===== src/rtl/fifo_ctrl.sv =====
// FIFO controller in front of an external dual-port RAM with a registered read port.
// Define FIFO_CTRL_LEVEL_EN to expose the occupancy count on the `level` output.
module fifo_ctrl #(
  parameter int WORD_LENGTH = 8,
  parameter int ADDR_LENGTH = 8
) (
  input  logic                   clk,
  input  logic                   rst_n,
  input  logic                   in_valid,
  output logic                   in_ready,
  input  logic [WORD_LENGTH-1:0] in_data,
  output logic                   out_valid,
  input  logic                   out_ready,
  output logic [WORD_LENGTH-1:0] out_data,
  output logic                   ram_write,
  output logic [ADDR_LENGTH-1:0] ram_w_addr,
  output logic [ADDR_LENGTH-1:0] ram_r_addr,
  output logic [WORD_LENGTH-1:0] ram_data_in,
  input  logic [WORD_LENGTH-1:0] ram_data_out
`ifdef FIFO_CTRL_LEVEL_EN
  ,
  output logic [ADDR_LENGTH:0]   level
`endif
);

  localparam logic [ADDR_LENGTH:0]   DEPTH_C  = ADDR_LENGTH'(1) << ADDR_LENGTH;
  localparam logic [ADDR_LENGTH-1:0] ADDR_ONE = ADDR_LENGTH'(1);

  logic [ADDR_LENGTH:0]   count_q, count_d;
  logic [ADDR_LENGTH-1:0] wr_ptr_q, wr_ptr_d;
  logic [ADDR_LENGTH-1:0] head_ptr_q, head_ptr_d;
  logic                   out_valid_q, out_valid_d;

  logic                   push, pop, fetch;
  logic [ADDR_LENGTH:0]   unfetched;

  assign in_ready  = (count_q < DEPTH_C);
  assign out_valid = out_valid_q;
  assign push      = in_valid & in_ready;
  assign pop       = out_valid_q & out_ready;

  // Words already in RAM but not yet loaded into the output register.
  assign unfetched = count_q - {{ADDR_LENGTH{1'b0}}, out_valid_q};
  assign fetch     = (unfetched != '0) && (!out_valid_q || out_ready);

  assign ram_write   = push;
  assign ram_w_addr  = wr_ptr_q;
  assign ram_data_in = in_data;
  assign out_data    = ram_data_out;

`ifdef FIFO_CTRL_LEVEL_EN
  assign level = count_q;
`endif

  always_comb begin
    ram_r_addr = head_ptr_q;
    if (fetch && out_valid_q) begin
      ram_r_addr = head_ptr_q + ADDR_ONE;
    end else if (!fetch && !out_valid_q) begin
      // Empty and idle: head_ptr equals wr_ptr, so park the read one slot back
      // to keep the read port off the slot that may be written this cycle.
      ram_r_addr = head_ptr_q - ADDR_ONE;
    end
  end

  always_comb begin
    count_d     = count_q + {{ADDR_LENGTH{1'b0}}, push} - {{ADDR_LENGTH{1'b0}}, pop};
    wr_ptr_d    = push ? (wr_ptr_q + ADDR_ONE) : wr_ptr_q;
    out_valid_d = fetch | (out_valid_q & ~out_ready);
    head_ptr_d  = head_ptr_q;
    if (fetch) begin
      head_ptr_d = ram_r_addr;
    end else if (pop) begin
      // Last word leaves: the next word to arrive lands at head_ptr+1.
      head_ptr_d = head_ptr_q + ADDR_ONE;
    end
  end

  always_ff @(posedge clk or negedge rst_n) begin
    if (!rst_n) begin
      count_q     <= '0;
      wr_ptr_q    <= '0;
      head_ptr_q  <= '0;
      out_valid_q <= 1'b0;
    end else begin
      count_q     <= count_d;
      wr_ptr_q    <= wr_ptr_d;
      head_ptr_q  <= head_ptr_d;
      out_valid_q <= out_valid_d;
    end
  end

endmodule

===== config.mk =====
export PLATFORM = ihp-sg13g2
export DESIGN_NAME = fifo_ctrl
export DESIGN_NICKNAME = d
export VERILOG_FILES = /design/src/rtl/fifo_ctrl.sv
export SDC_FILE = /design/constraint.sdc
export NUM_CORES = 1
export LEC_CHECK = 0
export ABC_AREA = 1
export BUFFER_PORTS_ARGS = -buffer_cell sg13g2_buf_4
export CORE_UTILIZATION = 53
export CTS_CLUSTER_DIAMETER = 50
export CTS_CLUSTER_SIZE = 7
export DETAILED_ROUTE_END_ITERATION = 10
export PLACE_DENSITY = 0.82
export RECOVER_POWER = 25
export SLEW_MARGIN = 30
export SYNTH_ARGS = -nofsm -noshare
export SYNTH_HDL_FRONTEND = slang
export SYNTH_SLANG_ARGS = --single-unit

===== constraint.sdc =====
create_clock -name clk -period 1.47 [get_ports clk]
set_input_delay 0.147 -clock clk [delete_from_list [all_inputs] [get_ports clk]]
set_output_delay 0.147 -clock clk [all_outputs]
set_load 0.005 [all_outputs]

# [After elaboration in Yosys (flattened, before gate mapping)]
# Index checks and enable logic that the tools add are counted.
[classes] n_addsub=6 muxes=4 order_cmp=1 bitwise=5 reduce_logical=8
[op_table] cell="two-way mux 8 bit" n=4
[op_table] cell="subtractor 9 x 1 -> 9 bit" n=2
[op_table] cell="adder 8 x 1 -> 8 bit (second input constant)" n=2
[op_table] cell="adder 9 x 1 -> 9 bit" n=1
[op_table] cell="less-than comparator 9 bit (second input constant)" n=1
[op_table] cell="nonzero test 9 bit" n=1
[op_table] cell="subtractor 8 x 1 -> 8 bit (second input constant)" n=1
[op_table] cell="bitwise AND 1 bit" n=3
[op_table] cell="logical AND 1 bit" n=3
[op_table] cell="logical NOT 1 bit" n=2
[op_table] cell="nonzero test 2 bit" n=1
[op_table] cell="logical OR 1 bit" n=1
[op_table] cell="inverter 1 bit" n=1
[op_table] cell="bitwise OR 1 bit" n=1
[word_totals] register_bits=26

# [Longest topological paths before layout]
# Gate-level depths: netlist of the first run.
[depth] ltp_word=8 mapped_depth=12 mapped_depth_nobuf=12

# [Worst setup path after synthesis of the first run]
# Ideal clock, no wire load.
[synth_timing] kind="flip-flop to flip-flop" startpoint="register out_valid_q, in the netlist out_valid" endpoint="register count_q[8]" synth_period_minus_slack_ns=1.303 path_stages_with_launch=12 t_arrival_ns=1.176 n_path_buf=0 required_ns=1.343 setup_slack_ns=0.167 path_cell_list="dfrbpq_1 nand2_2 inv_1 nand2_1 xnor2_1 nand2_1 o21ai_1 nand3_1 o21ai_1 nand2_1 o21ai_1 xnor2_1"
[synth_between] elab_chain_cells=2
[synth_rtl] element="start: declaration" line_no="32" text="logic out_valid_q, out_valid_d;"
[synth_rtl] element="start signal: assignment" line_no="89" text="out_valid_q <= out_valid_d;"
[synth_rtl] element="bitwise AND 1 bit" line_no="40" text="assign pop = out_valid_q & out_ready;"
[synth_rtl] element="subtractor 9 x 1 -> 9 bit" line_no="67" text="count_d = count_q + {{ADDR_LENGTH{1'b0}}, push} - {{ADDR_LENGTH{1'b0}}, pop};"
[synth_rtl] element="via count_d[8]" line_no="29" text="logic [ADDR_LENGTH:0] count_q, count_d;"
[synth_rtl] element="end signal: assignment" line_no="86" text="count_q <= count_d;"
[synth_rtl] element="end: declaration" line_no="29"
# The timed path passes the listed nets, and every way through them passes these cells.
# A chain may end at the register's enable or synchronous reset.

# [Final worst setup path of the first run]
[layout_timing] startpoint="register count_q[1]" endpoint="output port ram_r_addr[6]"
[layout_between] elab_chain_cells=7 word_cells_on_any_way=8 classes_between="add/sub (1); mux (2); reduce/logical (5)"
[layout_rtl] element="subtractor 9 x 1 -> 9 bit (*)" line_no="43" text="assign unfetched = count_q - {{ADDR_LENGTH{1'b0}}, out_valid_q};"
[layout_rtl] element="nonzero test 9 bit (*)" line_no="44" text="assign fetch = (unfetched != '0) && (!out_valid_q || out_ready);"
[layout_rtl] element="logical AND 1 bit (*)" line_no="44"
[layout_rtl] element="logical NOT 1 bit" line_no="59" text="end else if (!fetch && !out_valid_q) begin"
[layout_rtl] element="logical AND 1 bit" line_no="59"
[layout_rtl] element="two-way mux 8 bit" line_no="59"
[layout_rtl] element="two-way mux 8 bit (*)" line_no="57" text="if (fetch && out_valid_q) begin"
[layout_rtl] element="end: declaration" line_no="17" text="output logic [ADDR_LENGTH-1:0] ram_r_addr,"
# Every way passes the cells marked *; elsewhere a longest branch is shown, timed or not.

==> results of run 1 <==
## critical path, delay by kind of cell, from the launching register on
family                 cells  cell delay (ps)
and+or+nand+nor           10              720
buffers and inverters      3              300
DFF                        1              210
## metal layers
metal	track usage, %	up-vias	routed length (µm)
Metal2	16.0	641	2970
Metal3	9.52	45	2210
Metal1	-	807	-
Metal5	0	-	0
Metal4	0.158	0	216
## final timing paths
path | from | slack [ps] | cells past startpoint | to
worst max register to register | out_valid | 10 | 13 | count_q[8]
worst min register to register | ram_w_addr[7] | 280 | 1 | ram_w_addr[7]
max in group asynchronous | rst_n | 790 | 3 | ram_w_addr[7]
min in group asynchronous | rst_n | 270 | 1 | count_q[2]
worst min-delay path | out_ready | 120 | 2 | out_valid
worst max-delay path | count_q[1] | -90 | 13 | ram_r_addr[6]
## kinds of logic after synthesis
kind of cell,after synthesis,share of synthesized area (%)
AOI/OAI and AO/OA,36,11.2
xor gates and xnor gates,33,15.9
buffers and inverters,42,8.79
DFF,26,42.3
and+or+nand+nor,79,21.9
## sequential cells by signal (all words and copies together) (netlist names)
| name | flops |
|---|---|
| count_q | 9 |
| head_ptr_q | 8 |
| ram_w_addr | 8 |
| out_valid | 1 |
## where the power goes
group | switching [mW] | internal, mW
registers | 0.137 | 1.35
logic | 0.624 | 0.663
clock network | 0.161 | 0.130
## repair_timing
action	4_1_cts	5_1_grt
setup buffers	12	27
pin swaps	12	16
resized for setup	18	21
endpoints found under the setup margin	11	19
hold endpoints to repair	0	0
## cell usage after synthesis, drive strengths merged
library cell and count:
xor2 11, a21o 2, or2 1, buf 17, nor3 3, nand4 2
nor2b 6, nor2 16, a22oi 2, nand3 9, dfrbpq 26, nand2 42
inv 25, a21oi 7, xnor2 22, o21ai 25
## placed cells by master, fill, tap and decap left out, types with 2 or more instances in the layout
master     n
buf_8      2
a21oi_1    6
nand4_1    2
nand3_1    9
inv_1     21
a22oi_1    2
buf_4     26
nor2b_1    4
xor2_1    11
dfrbpq_1  19
xnor2_1   22
nand2_2   15
dfrbpq_2   7
nor2_2     8
inv_2      5
buf_2      9
nor3_2     2
nand2_1   27
nor2b_2    2
o21ai_1   25
nor2_1     8
a21o_1     2
buf_1     35
## final cells by class
class                           instances  area share [%]
Sequential cell                        26            34.3
Inverter                               25            4.02
Clock buffer                            5            1.94
Clock inverter                          2           0.290
Multi-Input combinational cell        148            41.1
Timing Repair Buffer                   67            18.3
## through the flow
stage | hold slack, ps | std cells | cell area (µm²) | utilization [%]
finish | 120 | 273 | 3750 | 69.7
CTS | 112 | 257 | 3570 | 66.3
global route | 111 | 273 | 3750 | 69.7
global placement | 273 | 238 | 3330 | 62.0
detailed placement | 275 | 238 | 3330 | 62.0
floorplan | 221 | 216 | 3010 | -
==> impl_results.md, run 1 <==
- Status: complete, but fails checks
- Violated checks: setup timing
- CTS clk-pin slew, worst paths: 50 ps
- Maximum buffer depth of the clock tree: 2
- CORE AREA: 5380 µm²
- Critical path type: reg2out
- DRT iter0 DRCs: 71
- Worst-Margin Slew: ~280 ps
- Vias in the first global route: about 1500
- Io pins: 55
- Sequential-to-total area share from yosys stat: 42.3%
- Total GRT Usage: between 6 and 7%
- CP max-delay cell: dfrbpq_1
- Final period utilization: 106%
- CTS Hold Bufs: 0
- Core Rows: 19
- CP most frequent cell: nand2_2
- Peak VDD IR: 8120 µV
- Number of diodes: 0
- Post-synth top area cell: dfrbpq_1
- Routed via count: roughly 1500
- Starting Density: between 50 and 60%
- Critical Path AT: around 1400 ps
- Avg Cell Area, Syn: 14.0 µm²
- Final slew viol count: 0
- Pre-CTS WS: between 6 and 7 ps
- CP Cell Sequence: nor2_2, nand2_2, nor2_2, nand4_1, buf_2, nor3_2, nand3_1, buf_2, nand2_2, nand2_2, nand2_2, nand2_2, buf_4
- Yosys cell types: 22
- Tapcell count: 0
- Overflow after GRT: 0
- Setup Viol. Count Final: 5
- Syn nets: about 240
- Area of the multi-input gates: 1540 µm²
- Max_slew headroom: about 89%
- Tot Pwr: ~3 mW
- Final Hold Fails: 0
- Setup ws final: -88.1 ps
- Antenna violations before repair: 0
- Power per standard cell area: 816 nW/µm²
- Root Buffer: buf_4
- Largest net degree at the start of global routing: 9
- Gp weighted congestion: ~0.5
- Crit path required time: 1320 ps
- CTS tree: built
- Placed wire-length estimate: between 3 and 4 mm
- First-pass GRT wire length: 8.52 mm
- Setup crit start kind: register
- Leakage: between 100 and 150 nW
- RSZ-0062 raised after global routing: yes
- Pins over their fanout limit: 0
- Top post-synthesis cells by area: dfrbpq_1, xnor2_1, nand2_1
- Wire per inst: 19.8 µm
- Hold WC Path Type: in2reg
- H-tree depth: 2
- CTS buffer count: 5
- CP Capture Type: primary output
- Synth Warn #: 1
- Worst path max stage delay: 210 ps
- DRC Markers: 0
- Register bit total from synthesis: 26
- IO Port Bufs: 22
- Top-area cell type share of the netlist area: about 42%
- Tmin final: 1560 ps
- Chip Width: 110 µm
- Max cap viols: 0
- Post-Route WL: approximately 5.4 mm
- Routed vias/inst: 5.47
- CTS sink count: 26
- Clock Skew: 8.50 ps
- Layout cell share with drive strength beyond 1: 28.6%
- Setup TNS: -323 ps
- Post-route ant nets: 0
- CP max FO: 2
- Fmax: 642 MHz
- Die area: around 12000 µm²
- Chip height: 110 µm
- Cell Area, Synth: 3010 µm²
- P&R area growth vs syn: 24.4%
- Fillers: 235
- Detailed Routing Iterations Pass 1: 4
- Clock latency on the worst-skew pair: approximately 200 ps
- FF/Latch Area: about 1300 µm²
- Mapped Cells: 216
- Final Net Count: 293
Note: power is estimated with default switching activity, not from simulation.
==> inputs of run 2 (changes only) <==
--- a/config.mk
+++ b/config.mk
@@ -6,12 +6,13 @@
 export NUM_CORES = 1
 export LEC_CHECK = 0
 export ABC_AREA = 1
+export ABC_CLOCK_PERIOD_IN_PS = 1470
 export BUFFER_PORTS_ARGS = -buffer_cell sg13g2_buf_4
-export CORE_UTILIZATION = 53
+export CORE_UTILIZATION = 45
 export CTS_CLUSTER_DIAMETER = 50
 export CTS_CLUSTER_SIZE = 7
 export DETAILED_ROUTE_END_ITERATION = 10
-export PLACE_DENSITY = 0.82
+export PLACE_DENSITY_LB_ADDON = 0.08
 export RECOVER_POWER = 25
 export SLEW_MARGIN = 30
 export SYNTH_ARGS = -nofsm -noshare
==> run 2 against run 1 <==
Against the previous run: the flow still finishes with violations (setup timing); clock skew down 3.9 ps; sequential power about the same; combinational power about the same; non-clock buffer count up 5; clock power down 1%; count of clock-buffer cells in the layout unchanged; critical path type unchanged; largest power group unchanged.
==> impl_results.md, run 2 (synthesized netlist as in run 1, its figures left out) <==
- Status: complete, but fails checks
- Violated checks: setup timing
- CTS tree: built
- Largest register FFs: 9 (unchanged)
- Routed via count: 1602 (+7.3%)
- Final period utilization: 107% (+1.3 points)
- Most frequent cells in the layout: buf_1, nand2_1, o21ai_1, buf_4, inv_1
- IO Port Bufs: 22 (unchanged)
- Max cap viols: 0 (unchanged)
- H-tree depth: 2 (unchanged)
- CTS Hold Bufs: 0 (unchanged)
- P&R area growth vs syn: 24.5% (about the same)
- Setup TNS: -365 ps (-42.4 ps)
- Non-filler cells in the finished layout: 278 (+1.8%)
- Peak VDD IR: 9990 µV (+23%)
- Post-Route WL: 5.97 mm (+10%)
- Largest net degree at the start of global routing: 9 (unchanged)
- Antenna violations before repair: 0 (unchanged)
- Post-route ant nets: 0 (unchanged)
- Setup crit start kind: register
- RSZ-0062 raised after global routing: yes
- Most common cell after layout, fill and taps aside: buf_1
- Clock Skew: 4.63 ps (-3.86 ps)
- Power per standard cell area: 809 nW/µm² (-0.84%)
- Pins over their fanout limit: 0 (unchanged)
- Crit path required time: 1320 ps (about the same)
- Tot Pwr: 3.04 mW (-0.79%)
- Core Rows: 21 (+2)
- Setup Viol. Count Final: 5 (unchanged)
- Die area: 13700 µm² (+12%)
- CP max FO: 3 (+1)
- Worst-Margin Slew: 254 ps (-30.6 ps)
- Critical Path AT: 1430 ps (+20 ps)
- Tmin final: 1580 ps (+19.5 ps)
- Metal3 wire len: 2.36 mm (+6.9%)
- Placed wire-length estimate: 4.44 mm (+16%)
- CP most frequent cell: nand2_2
- Root Buffer: buf_4
- Total GRT Usage: 6.05% (-0.15 points)
- Crit path max-delay family: simple AND/OR/NAND/NOR gates
- Routed vias/inst: 5.76 (+5.4%)
- Bufs and invs on worst path: 2 (-1)
- DRT iter0 DRCs: 113 (+59%)
- Setup ws final: -108 ps (-19.5 ps)
- Hold slack: 119 ps (-0.577 ps)
- Number of diodes: 0 (unchanged)
- Gp weighted congestion: 0.480 (-2.1%)
- Io pins: 55 (unchanged)
- Chip height: 117 µm (+5.8%)
- Leakage: 188 nW (+43%)
- Wire per inst: 21.5 µm (+8.5%)
- Tapcell count: 0 (unchanged)
- Max_slew headroom: 89.9% (+1.2 points)
- Chip Width: 117 µm (+5.8%)
- Inst Count DP: 242 (+1.7%)
- CP max-delay cell: dfrbpq_2
- Starting Density: 46.8% (-9.2 points)
- First-pass GRT wire length: 9.37 mm (+10%)
- CP Cell Sequence: nor2_2, nand2_2, nor2b_2, nand4_1, nor3_2, nand3_1, buf_1, nand2_2, nand2_1, nand2_2, nand2_2, buf_4
- CTS sink count: 26 (unchanged)
- Worst path max stage delay: 200 ps (about the same)
- Critical path type: reg2out
- Overflow after GRT: 0 (unchanged)
- CP Capture Type: primary output
- Detailed Routing Iterations Pass 1: 4 (unchanged)
- CTS buffer count: 5 (unchanged)
- Hold WC Path Type: in2reg
- Biggest register: count_q
- Final Net Count: 298 (+1.7%)
- DRC Markers: 0 (unchanged)
- Maximum buffer depth of the clock tree: 2 (unchanged)
- Vias in the first global route: 1562 (+7.4%)
- CTS clk-pin slew, worst paths: 50 ps (about the same)
- Fmax: 634 MHz (-1.2%)
- Clock latency on the worst-skew pair: 200 ps (about the same)
- WL Metal2: 3.28 mm (+10%)
- Final slew viol count: 0 (unchanged)
- WL Metal4: 323 µm (+50%)
- Final Hold Fails: 0 (unchanged)
- Layout cell share with drive strength beyond 1: 23.0% (-5.5 points)
- CORE AREA: 6440 µm² (+20%)
run 2: what timing repair did:
item                                    in CTS  in global routing
gates resized for setup                     12                 15
setup buffers                               15                 16
pin swaps                                   10                 17
endpoints found under the setup margin       8                 16
run 2: cell type report:
class / count / area [µm²]
inverters: 25 / 143
flip-flops and latches: 26 / 1280
repair buffers: 72 / 704
multi-input cells: 148 / 1540
clock buffers: 5 / 72.6
clock inverters: 2 / 10.9
fillers: 354 / 2690
run 2: worst paths after layout:
check                      slack, ps  cells past startpoint     startpoint            end
max in group asynchronous        970                      2          rst_n  head_ptr_q[2]
hold / removal                   120                      2      out_ready      out_valid
setup reg to reg                 -90                     15     count_q[4]  head_ptr_q[7]
min in group asynchronous        180                      1          rst_n  ram_w_addr[1]
hold reg to reg                  290                      1  ram_w_addr[7]  ram_w_addr[7]
setup / recovery                -110                     12     count_q[4]  ram_r_addr[6]
run 2: stage by stage:
step / worst slack (ps) / cell area (µm²) / utilization, %
detailed placement: -13.4 / 3360 / 52.2
global route: -237 / 3750 / 58.3
finish: -108 / 3750 / 58.3
global placement: -1.81 / 3360 / 52.2
CTS: -127 / 3590 / 55.7
floorplan: 167 / 3010 / -
run 2: layer usage:
layer   global-route usage, %  vias up  part of all wire, %
Metal5                      0        -                    0
Metal3                   8.37       66                   40
Metal1                      -      815                    -
Metal2                   16.6      721                   55
Metal4                  0.384        0                  5.4
run 2: power breakdown:
group	switching, mW	internal, mW	total [mW]
Combinational	0.630	0.648	1.28
Sequential	0.133	1.34	1.47
Clock	0.157	0.130	0.288
Total	0.921	2.12	3.04
==> inputs of run 3 (changes only) <==
--- a/config.mk
+++ b/config.mk
@@ -5,7 +5,6 @@
 export SDC_FILE = /design/constraint.sdc
 export NUM_CORES = 1
 export LEC_CHECK = 0
-export ABC_AREA = 1
 export ABC_CLOCK_PERIOD_IN_PS = 1470
 export BUFFER_PORTS_ARGS = -buffer_cell sg13g2_buf_4
 export CORE_UTILIZATION = 45
==> constraint.sdc (replaced) <==
create_clock -name clk -period 1.47 [get_ports clk]
set_input_delay 0.147 -clock clk [delete_from_list [all_inputs] [get_ports clk]]
set_output_delay 0.147 -clock clk [all_outputs]
set_load 0.05 [all_outputs]
==> run 3 against run 2 <==
Against the previous run: register-to-register slack better by 290 ps; count of clock-buffer cells in the layout stayed put; synthesized cell count decreased by 31%; critical endpoint is now ram_r_addr[5]; sequential cell count stayed put; critical path depth down 5; worst hold slack better by 2.5 ps; critical path type unchanged; the flow still finishes with violations (setup timing); total power up 3.7%.
==> impl_results.md, run 3 <==
- Top-area cell type share of the netlist area: 49.1% (+6.8 points)
- Power per standard cell area: 1010 nW/µm² (+24%)
- Switch share: 33.1% (+2.8 points)
- Fmax: 653 MHz (+3.0%)
- Setup ws final: -62.2 ps (+45.3 ps)
- Max cap viols: 0 (unchanged)
- Yosys cell types: 30 (+36%)
- CTS clk-pin slew, worst paths: 50 ps (about the same)
- Synth Warn #: 1 (unchanged)
- Setup TNS: -129 ps (+236 ps)
- Tapcell count: 0 (unchanged)
- Combinational share of power: 40.4% (-1.7 points)
- DRC Markers: 0 (unchanged)
- CTS buffer count: 5 (unchanged)
- Hold slack: 122 ps (+2.46 ps)
- Final Util: 57.9% (-0.41 points)
- Fillers: 292 (-18%)
- Clk network pwr share: 8.9% (-0.6 points)
- Critical Path AT: 1390 ps (-40 ps)
- Core Rows: 19 (-9.5%)
- Sequential-to-total area share from yosys stat: 49.1% (+6.8 points)
- Setup Viol. Count Final: 5 (unchanged)
- Clock Skew: 5.37 ps (+0.735 ps)
- Number of diodes: 0 (unchanged)
- Largest net degree at the start of global routing: 9 (unchanged)
- Critical path type: reg2out
- P&R area growth vs syn: 20.6%
- Most numerous cell in the Yosys netlist: dfrbpq_1
- Most frequent cells after synthesis: dfrbpq_1, xnor2_1, buf_1, nor2_1, xor2_1
- Most common cell after layout, fill and taps aside: xnor2_1
- First-pass GRT wire length: 6.67 mm (-29%)
- Register bit total from synthesis: 26 (unchanged)
- Final period utilization: 104% (-3.1 points)
- Post-route ant nets: 0 (unchanged)
- Syn nets: 169 (-28%)
- Maximum buffer depth of the clock tree: 2 (unchanged)
- Post-Route WL: 4.11 mm (-31%)
- Status: complete, but fails checks
- Avg Cell Area, Syn: 17.4 µm² (+25%)
- CTS Hold Bufs: 0 (unchanged)
- Detailed Routing Iterations Pass 1: 4 (unchanged)
- CTS tree: built
- Vias in the first global route: 1117 (-28%)
- Peak VDD IR: 7490 µV (-25%)
- Layout cell share with drive strength beyond 1: 25.6% (+2.5 points)
- Leakage: 164 nW (-13%)
- Tot Pwr: 3.15 mW (+3.7%)
- Largest register FFs: 9 (unchanged)
- Mapped Cells: 149 (-31%)
- Wire per inst: 22.8 µm (+6.3%)
- Starting Density: 48.0% (+1.2 points)
- Top FF cell, synth: dfrbpq_1
- Most frequent cells in the layout: xnor2_1, dfrbpq_1, buf_4
- Clock latency on the worst-skew pair: 200 ps (about the same)
- Post-synth top area cell: dfrbpq_1
- Cell Area, Synth: 2600 µm² (-14%)
- Placed wire-length estimate: 3.03 mm (-32%)
- Final Net Count: 200 (-33%)
- Crit path required time: 1320 ps (about the same)
- CP Capture Type: primary output
- Io pins: 55 (unchanged)
- NetSw: 1.04 mW (+13%)
- IO Port Bufs: 22 (unchanged)
- Worst-Margin Slew: 253 ps (-0.421 ps)
- Violated checks: setup timing
- H-tree depth: 2 (unchanged)
- CTS sink count: 26 (unchanged)
- Cell area after layout: 3130 µm² (-17%)
- Flop pwr share: 50.6% (+2.2 points)
- Pins over their fanout limit: 0 (unchanged)
- Chip Width: 111 µm (-5.0%)
- Die area: 12300 µm² (-9.8%)
- Biggest register: count_q
- CP max FO: 4 (+1)
- Final slew viol count: 0 (unchanged)
- Gp weighted congestion: 0.448 (-6.6%)
- Placement Cell Area: 2840 µm² (-15%)
- Final Hold Fails: 0 (unchanged)
- Max_slew headroom: 89.9% (about the same)
- Routed via count: 1070 (-33%)
- RSZ-0062 raised after global routing: yes
- Top post-synthesis cells by area: dfrbpq_1, xnor2_1, xor2_1
- Total GRT Usage: 4.96% (-1.1 points)
- CORE AREA: 5410 µm² (-16%)
- Int Pwr: 2.11 mW (-0.51%)
- Setup crit start kind: register
- Routed vias/inst: 5.94 (+3.2%)
- Overflow after GRT: 0 (unchanged)
- Hold WC Path Type: in2reg
- Root Buffer: buf_4
- Antenna violations before repair: 0 (unchanged)
- DRT iter0 DRCs: 77 (-32%)
- Chip height: 111 µm (-5.0%)
- Tmin final: 1530 ps (-45.3 ps)
==> run 3: cell types whose count changed after synthesis, moves of 4 or more <==
cell	before	now
inv_1	23	3
nand3_1	9	5
nand2_2	4	0
nor2_2	5	0
nand2_1	38	7
o21ai_1	25	5
a21oi_1	7	2
==> run 3: final cells by class <==
| type | count | area [µm²] | area share [%] |
|---|---|---|---|
| Clock buffer | 5 | 72.6 | 2.32 |
| Clock inverter | 2 | 10.9 | 0.348 |
| Inverter | 4 | 23.6 | 0.753 |
| Multi-Input combinational cell | 101 | 1180 | 37.7 |
| Sequential cell | 26 | 1280 | 41.0 |
| Timing Repair Buffer | 42 | 559 | 17.8 |
==> run 3: worst paths after layout <==
check	startpoint	endpoint	slack, ps	cells past startpoint
setup reg to reg	count_q[8]	count_q[5]	200	6
hold / removal	out_ready	out_valid	120	2
max in group asynchronous	rst_n	ram_w_addr[7]	910	2
min in group asynchronous	rst_n	count_q[6]	260	1
setup / recovery	count_q[6]	ram_r_addr[5]	-60	7
hold reg to reg	ram_w_addr[7]	ram_w_addr[7]	290	1
==> run 3: power groups by stage <==
| stage | registers (mW) | logic [mW] | clock network, mW |
|---|---|---|---|
| detailed placement | 1.59 | 1.11 | 0 |
| finish | 1.59 | 1.27 | 0.282 |
| global route | 1.62 | 1.36 | 0.318 |
| CTS | 1.59 | 1.21 | 0.292 |
| global placement | 1.58 | 1.10 | 0 |
| floorplan | 1.68 | 0.667 | 0 |
==> run 3: critical path: stages (launching register included) <==
cell and delay [ps]:
dfrbpq_2 190, or4_1 220, nor4_2 140, buf_1 140, buf_8 90, mux2_2 170
xnor2_1 120, buf_8 120
==> run 3: cells by family (layout without fill, tap and decap cells) <==
kind of cell / after synthesis / after routing / share of synthesized area [%]
XOR/XNOR: 34 / 34 / 19.0
multiplexers: 2 / 2 / 1.47
AND/OR/NAND/NOR: 52 / 52 / 18.8
AO/OA/AOI/OAI: 13 / 13 / 5.02
buffers and inverters: 22 / 53 / 6.64
flip-flops: 26 / 26 / 49.1
==> run 3: per-layer routing <==
layer | track usage [%] | routed length, µm | vias up
Metal4 | 0.157 | 147 | 0
Metal5 | 0 | 0 | -
Metal1 | - | - | 565
Metal2 | 13.1 | 2290 | 474
Metal3 | 7.37 | 1670 | 31
==> run 3: stage by stage <==
stage	setup WS, ps	instances
floorplan	3.03	149
global placement	83.8	163
detailed placement	62.6	163
CTS	-47.7	177
global route	-173	180
finish	-62.2	180
==> run 3: what timing repair did <==
action / CTS / global route
setup buffers: 7 / 3
setup endpoints to repair: 8 / 8
pin swaps: 7 / 5
resized for setup: 17 / 7
gates cloned: 0 / 0
